--- src/rtl/up_down_counter_pkg.sv ---
// Shared constants for the up/down counter: encoding of the direction select.
package up_down_counter_pkg;

  // Direction select values driven on the mode input
  localparam logic MODE_UP   = 1'b0;
  localparam logic MODE_DOWN = 1'b1;

endpackage : up_down_counter_pkg

--- src/rtl/up_down_counter.sv ---
// Free-running modulo-2^WIDTH up/down counter.
// mode selects the direction every cycle; tc flags the cycle before a wrap.
module up_down_counter
  import up_down_counter_pkg::*;
#(
  parameter int WIDTH     = 3,
  parameter int RESET_VAL = 0
) (
  input  logic             clk,
  input  logic             rst,
  input  logic             mode,
  output logic [WIDTH-1:0] count,
  output logic             tc
);

  localparam logic [WIDTH-1:0] RST_COUNT = WIDTH'(RESET_VAL);
  localparam logic [WIDTH-1:0] ONE       = WIDTH'(1);
  localparam logic [WIDTH-1:0] ALL_ONES  = {WIDTH{1'b1}};
  localparam logic [WIDTH-1:0] ZERO      = '0;

  logic [WIDTH-1:0] step;
  logic [WIDTH-1:0] count_next;

  // Single adder: adding all-ones is a decrement modulo 2^WIDTH, so one adder covers both directions
  always_comb begin
    step       = (mode == MODE_DOWN) ? ALL_ONES : ONE;
    count_next = count + step;
  end

  // Count register: synchronous reset wins over mode, otherwise step every edge
  always_ff @(posedge clk) begin
    if (rst) begin
      count <= RST_COUNT;
    end else begin
      count <= count_next;
    end
  end

  // Terminal count: the value that will wrap on the next edge in the current direction
  always_comb begin
    if (mode == MODE_UP) begin
      tc = (count == ALL_ONES);
    end else begin
      tc = (count == ZERO);
    end
  end

endmodule : up_down_counter

--- config.mk ---
export PLATFORM = asap7
export DESIGN_NAME = up_down_counter
export DESIGN_NICKNAME = d
export VERILOG_FILES = /design/src/rtl/up_down_counter_pkg.sv /design/src/rtl/up_down_counter.sv
export SDC_FILE = /design/constraint.sdc
export NUM_CORES = 1
export LEC_CHECK = 0
export ABC_AREA = 1
export BUFFER_PORTS_ARGS = -buffer_cell BUFx2_ASAP7_75t_R
export CAP_MARGIN = 25
export CORE_AREA = 1.5 1.5 5.6 5.8
export CORNER = TC
export DETAILED_ROUTE_END_ITERATION = 8
export DIE_AREA = 0 0 7.1 7.3
export SYNTH_ARGS = -nofsm -noshare
export SYNTH_HDL_FRONTEND = slang
export SYNTH_SLANG_ARGS = --single-unit
--- constraint.sdc ---
# times in ps, capacitances in fF
create_clock -name clk -period 200 [get_ports clk]
set_clock_uncertainty 20 [all_clocks]
set_input_delay 10 -clock clk [delete_from_list [all_inputs] [get_ports clk]]
set_output_delay 10 -clock clk [all_outputs]
set_load 3 [all_outputs]
# == Word-level counts from Yosys, hierarchy flattened ==
# Cells that the tools add are included.
# op_classes
addsub,1
n_eq_ne,1
n_mux,2
reduce_logical,1
# op_table
operator,count
$add 3x3->3,1
$eq 3x3->1 const B,1
$logic_not 3->1,1
$mux 3,1
$mux 1,1
# word_totals
reg_bits,3
input_bits,3
elab_cells,6

# == Longest topological paths before layout ==
# Gate-level depths: netlist (run 1).
# logic_depth
word_depth,2
mapped_depth,5
mapped_depth_nobuf,4

# == Worst setup path before layout (run 1) ==
# Ideal clock, no wire load.
# synth_path
path_type,flip-flop to flip-flop
startpoint,register count[1]
endpoint,register count[1]
setup_ps,20.5
t_arrival_ps,132.4
required_time_ps,159.5
path_slack_ps,27.1
stages_incl_launch_ff,5
synth_period_minus_slack_ps,172.9
path_cell_list,DFFHQNx1 BUFx6f AND2x4 OR3x1 AOI21x1
# synth_between
elab_chain_len,1
# synth_lines
item,line,text
"start, declared",up_down_counter.sv:12,"output logic [WIDTH-1:0] count,"
"start signal, assigned",up_down_counter.sv:35,count <= count_next;
$add 3x3->3,up_down_counter.sv:27,count_next = count + step;
# Every way passes these cells.
# A chain may end at the register's enable or synchronous reset.

# == Final worst setup path (run 1) ==
# layout_path
startpoint,register count[0]
endpoint,output tc
# layout_between
elab_chain_len,2
word_cells_on_any_way,3
# layout_lines
item,line,text
$eq 3x3->1 / $logic_not 3->1 (equally long branches),"up_down_counter.sv:42, up_down_counter.sv:44",
$mux 1 (*),up_down_counter.sv:41,if (mode == MODE_UP) begin
"end, declared",up_down_counter.sv:13,output logic tc
# Mark *: on every way between the ends. The rest lies on a longest branch, timed or not.

==> results of run 1 <==
## worst max-delay path, delay by kind of cell, from the launching register on
family / cells / cell delay [ps]
DFF: 1 / 61
AOI/OAI and AO/OA: 1 / 24
and+or+nand+nor: 1 / 12
buffers and inverters: 2 / 45
## metrics by stage
stage	hold slack, ps	setup TNS (ps)
6_report	1.77	-8.09
5_1_grt	1.57	-17.9
4_1_cts	1.25	-10.2
3_5_place_dp	7.73	0
3_3_place_gp	7.67	0
2_1_floorplan	-15.3	0
## final timing paths
path              startpoint  endpoint  slack (ps)  cells after the start
setup / recovery    count[0]        tc          -8                      4
hold / removal           rst  count[1]           2                      4
setup reg to reg    count[1]  count[1]           5                      5
hold reg to reg     count[2]  count[2]          43                      2
## power breakdown
part	switching (mW)	total (mW)	internal [mW]
Clock	0.00936	0.0293	0.0199
Combinational	0.0123	0.0239	0.0116
Sequential	0.00149	0.0214	0.0199
Total	0.0231	0.0746	0.0515
## area by class of cell
type	count	area (um2)
Clock buffer	4	0.292
Timing Repair Buffer	15	1.28
Multi-Input combinational cell	16	1.85
Inverter	3	0.204
Tap cell	30	0.875
Sequential cell	3	0.875
Fill cell	78	11.0
## layer usage
| layer | up-vias | global-route usage, % | part of all wire [%] |
|---|---|---|---|
| M1 | 109 | - | - |
| M4 | 1 | 2.11 | 16 |
| M6 | 0 | 0 | 0 |
| M3 | 13 | 2.14 | 38 |
| M5 | 0 | 1.53 | 3.4 |
| M2 | 130 | 3.16 | 40 |
| M7 | - | 0 | 0 |
## synth_stat cells (2+ instances only)
cell      count
DFFHQNx1      3
NOR2x1        3
AOI21x1       2
BUFx6f        2
NAND2x1       2
NAND3x1       2
OAI21x1       2
## cell families after synthesis
kind of cell | after synthesis | synth area share (%)
AO/OA/AOI/OAI | 5 | 16.7
flip-flops | 3 | 26.3
buffers and inverters | 6 | 18.0
AND/OR/NAND/NOR | 11 | 39.0
## repair_timing
item	in CTS	in global routing
endpoints found under the hold margin	3	0
pin swaps	2	2
setup buffers	4	1
setup endpoints to repair	1	3
resized for setup	3	2
hold buffers	2	0
==> impl_results.md, run 1 <==
* Pwr Total at 0.0746 mW
* H-Tree Depth at 1
* Post-Place Cell Area at 4.40 um2
* Clock Tree Buf Depth at 2
* Drt first pass iters at 1
* Gr usage total at 1.74%
* Fin crit period at 208 ps
* Status: complete, but fails checks
* Placed Cells at 60
* Final Hold Fails at 0
* Non-Filler Instances at 71
* Clock transition at path regs at 10 ps
* Vias per cell at 3.56
* Design area at 5.38 um2
* Worst hold-check path type: in2reg
* Setup WS post-layout at -8.09 ps
* Critical Path RT at 170 ps
* Clk sink count at 3
* Syn Nets at 28
* CP peak stage delay at 61 ps
* WS Path Type: reg2out
* Worst-Skew Late Latency at 34 ps
* Largest net degree at the start of global routing at 6
* CTS tree: built
* Root buf cell: BUFx2
* Max_cap viols at 0
* Synthesized cell area at 3.32 um2
* GRT overflow at 0
* Type of origin of the critical path: register
* Crit-path cells: BUFx3 > NOR3x1 > AO21x1 > BUFx3
* Prevailing post-synth register cell: DFFHQNx1
* Average size of a mapped cell at 0.133 um2
* Routed Antenna Nets at 0
* Ant diodes at 0
* Setup crit end kind: primary output
* Most frequent cells in the layout: 10 x BUFx2, 8 x BUFx3, 3 x NOR2x1, 3 x DFFHQNx1
* Synth top area cells: DFFHQNx1 26%, NAND3x1 9.6%, BUFx6f 8.8%
* Cell count after synthesis at 25
* Routed via count at 253
* DRC Markers at 0
* Wire per inst at 0.817 um
* Library cells used by synthesis at 16
* Most common cell after layout, fill and taps aside: BUFx2
* Max-slew violation count at 0
* Final Core Density at 32.8%
* Tcrit/Tclk final at 104%
* Max Clk Rate at 4810 MHz
* # rows at 15
* Number of global-route vias before repair at 245
* Register area share after synthesis at 26.3%
* Core area at 16.4 um2
* YS warnings at 1
* WL final at 58 um
* Die area at 51.8 um2
* WL M3 at 22 um
* Cell taking the most area after synthesis: DFFHQNx1
* CTS buffer count at 3
* Failing checks: negative setup slack
* CP max-delay cell: DFFHQNx1
* Die X at 7.10 um
* Crit Path Max Fanout at 3
* First-pass GRT wire length at 100 um
* Share of the synthesized area in the top cell type at 26.3%
* Share of layout cells above drive strength 1 at 58.5%
* Tightest Pin Transition at 37.0 ps
* Final setup violation count at 1
* Synthesis-to-layout area growth at 61.9%
* RSZ-0062 raised after global routing: yes
* IO buf count at 6
* Leak Pwr at 4.35 nW
* Top-level I/O count at 7
* GP Congestion at 0.469
* Rel. slew slack at 88.4%
* M2 Wirelength at 23 um
* Data arrival, critical path at 178 ps
* Die Y-Extent at 7.30 um
* Nets@finish at 45
* Pre-CTS WS at 11.6 ps
* Crit-path most repeated cell: BUFx3
* Initial Util at 20.3%
* Peak VDD IR at 0.00245 V
* Register bit count reported by yosys at 3
* Largest Register: count
* Ys async rst share at 0%
* First DRT Iteration DRCs at 0
* Max FFs per register at 3
* HPWL Detailed at 44 um
* Pwr Density at 13900 nW/um2
* Top flop regs: count (3)
* M4 wire len at 9 um
Power figures use the tool's default switching activity.
==> inputs of run 2 (changes only) <==
--- a/config.mk
+++ b/config.mk
@@ -12,6 +12,7 @@
 export CORNER = TC
 export DETAILED_ROUTE_END_ITERATION = 8
 export DIE_AREA = 0 0 7.1 7.3
+export SETUP_SLACK_MARGIN = 40.0
 export SYNTH_ARGS = -nofsm -noshare
 export SYNTH_HDL_FRONTEND = slang
 export SYNTH_SLANG_ARGS = --single-unit
==> run 2 against run 1 <==
  * The flow still finishes with violations (negative setup slack)
  * Combinational power rose by 40%
  * Maximum frequency fell by 2.1%
  * Sequential cell count did not move
  * First-iteration DRC count did not move
  * Count of clock-buffer cells in the layout did not move
  * Register-to-register slack got worse by 17 ps
  * Setup slack got worse by 4.5 ps
  * Final cell count rose by 5.6%
  * Non-clock buffer count rose by 4
  * Sequential share of layout area fell by 2.3 points
  * Critical path depth rose by 2
  * Clock power rose by 1%
  * Critical endpoint is now count[1]
==> impl_results.md, run 2 (synthesized netlist as in run 1, its figures left out) <==
* Rel. slew slack at 88.7% (was 88.4%)
* Gr usage total at 1.85% (was 1.74%)
* Max_cap viols at 0 (unchanged)
* Tcrit/Tclk final at 106% (was 104%)
* Pwr Total at 0.0844 mW (was 0.0746 mW)
* IO buf count at 6 (unchanged)
* R2R Path Start: count[1] (unchanged)
* H-Tree Depth at 1 (unchanged)
* Die Y-Extent at 7.30 um (unchanged)
* Die X at 7.10 um (unchanged)
* Switch Pwr at 0.0255 mW (was 0.0231 mW)
* Largest Register: count (unchanged)
* Worst-Skew Late Latency at 35 ps (was 34 ps)
* Synthesis-to-layout area growth at 88.2% (was 61.9%)
* Worst Setup EP: count[1] (was tc)
* Tightest Pin Transition at 36.1 ps (was 37.0 ps)
* Failing checks: negative setup slack (unchanged)
* Routed Antenna Nets at 0 (unchanged)
* CTS tree: built (unchanged)
* Peak VDD IR at 0.00239 V (was 0.00245 V)
* Sw Ratio at 30.2% (was 31.0%)
* Number of global-route vias before repair at 260 (was 245)
* Die area at 51.8 um2 (unchanged)
* Reg2Reg Setup Slack at -13 ps (was 5 ps)
* Pwr Density at 13500 nW/um2 (was 13900 nW/um2)
* Data arrival, critical path at 215 ps (was 178 ps)
* Ant diodes at 0 (unchanged)
* WS Path Type: reg2reg (was reg2out)
* Wire per inst at 0.880 um (was 0.817 um)
* Clock transition at path regs at 10 ps (about the same)
* Top-level I/O count at 7 (unchanged)
* Most frequent cells in the layout: 8 x BUFx2, 8 x BUFx3, 6 x BUFx6f, 3 x NOR2x1, 3 x DFFHQNx1 (was 10 x BUFx2, 8 x BUFx3, 3 x NOR2x1, 3 x DFFHQNx1)
* Fin crit period at 213 ps (was 208 ps)
* CTS buffer count at 3 (unchanged)
* First-pass GRT wire length at 107 um (was 100 um)
* CP startpoint: count[1] (was count[0])
* Worst R2R Path Depth at 6 (was 5)
* Clock Tree Buf Depth at 2 (unchanged)
* # rows at 15 (unchanged)
* Type of origin of the critical path: register (unchanged)
* Clk sink count at 3 (unchanged)
* Worst hold-check path type: in2reg (unchanged)
* HPWL Detailed at 42.3 um (was 44 um)
* WL final at 66 um (was 58 um)
* GRT overflow at 0 (unchanged)
* Fin Setup TNS at -35.5 ps (was -8.09 ps)
* R2R Path End: count[1] (unchanged)
* Initial Util at 20.3% (unchanged)
* DRC Markers at 0 (unchanged)
* Max Clk Rate at 4700 MHz (was 4810 MHz)
* RSZ-0062 raised after global routing: yes (unchanged)
* Clock Power Share at 35.2% (was 39.2%)
* Setup WS post-layout at -12.6 ps (was -8.09 ps)
* Max-slew violation count at 0 (unchanged)
* Largest net degree at the start of global routing at 6 (unchanged)
* Leak Pwr at 5.98 nW (was 4.35 nW)
* Crit Path Max Fanout at 4 (was 3)
* Top flop regs: count (3) (unchanged)
* Vias per cell at 3.71 (was 3.56)
* Share of layout cells above drive strength 1 at 64.4% (was 58.5%)
* Routed via count at 278 (was 253)
* Sequential share of power at 25.1% (was 28.7%)
* Status: complete, but fails checks (unchanged)
* Setup crit end kind: register (was primary output)
* GP Congestion at 0.462 (was 0.469)
* Final Hold Fails at 0 (unchanged)
* Final setup violation count at 4 (was 1)
* Nets@finish at 49 (was 45)
* P_int at 0.0589 mW (was 0.0515 mW)
* Comb power frac at 39.7% (was 32.1%)
* Root buf cell: BUFx2 (unchanged)
* Critical Path RT at 203 ps (was 170 ps)
* Core area at 16.4 um2 (unchanged)
* First DRT Iteration DRCs at 0 (unchanged)
* Max FFs per register at 3 (unchanged)
* Design area at 6.25 um2 (was 5.38 um2)
* Drt first pass iters at 1 (unchanged)
* Post-Place Cell Area at 4.48 um2 (was 4.40 um2)
[run 2: cell count changes in the layout (fill, tap and decap cells not counted)]
cell / delta
AO21x2: +1
INVx5: +1
INVx4: -1
BUFx2: -2
AO21x1: -1
BUFx6f: +5
BUFx12f: +1
[run 2: how the worst min path moves through the flow]
stage / from / end / slack, ps / cells past startpoint
floorplan: rst / count[1] / -15 / 1
global placement: rst / count[1] / 8 / 2
detailed placement: rst / count[2] / 8 / 2
CTS: rst / count[2] / 1 / 4
global route: rst / count[2] / 0.7 / 4
finish: mode / count[1] / 1 / 4
[run 2: worst max-delay path, cell delays in order, from the launching register on]
cell	delay, ps
DFFHQNx1	56
BUFx3	27
BUFx6f	18
BUFx12f	17
AND2x4	19
OR3x1	30
AOI21x1	13
[run 2: final cells by class]
cell class | instances | area [um2]
Timing Repair Buffer | 19 | 2.13
Inverter | 3 | 0.219
Clock buffer | 4 | 0.292
Sequential cell | 3 | 0.875
Tap cell | 30 | 0.875
Multi-Input combinational cell | 16 | 1.87
Fill cell | 84 | 10.1
[run 2: power groups by stage]
stage	Clock, mW	Combinational, mW	Sequential (mW)
2_1_floorplan	0	0.0179	0.0213
3_3_place_gp	0	0.0197	0.0224
3_5_place_dp	0	0.0198	0.0223
4_1_cts	0.0297	0.0299	0.0212
5_1_grt	0.0319	0.0346	0.0213
6_report	0.0297	0.0335	0.0212
[run 2: timing repair]
action                                 CTS  global route
pin swaps                                0             2
setup endpoints to repair                6             7
cloned                                   0             0
setup buffers                            8             1
resized for setup                       10             5
hold buffers                             2             0
endpoints found under the hold margin    3             0
[run 2: layer usage]
metal | up-vias | routed length (um) | track usage [%]
M7 | - | 0 | 0
M6 | 0 | 0 | 0
M5 | 0 | 2 | 1.53
M4 | 4 | 10 | 2.19
M3 | 14 | 28 | 2.90
M2 | 143 | 25 | 2.80
M1 | 117 | - | -
[run 2: metrics by stage]
stage / util (%) / hold WS, ps / std cells / setup slack [ps]
detailed placement: 27.3 / 7.88 / 60 / 6.68
global route: 38.1 / 0.694 / 75 / -17.1
floorplan: - / -15.3 / 25 / 27.1
global placement: 27.3 / 7.80 / 60 / 6.16
finish: 38.1 / 1.47 / 75 / -12.6
CTS: 35.7 / 1.02 / 74 / -11.5
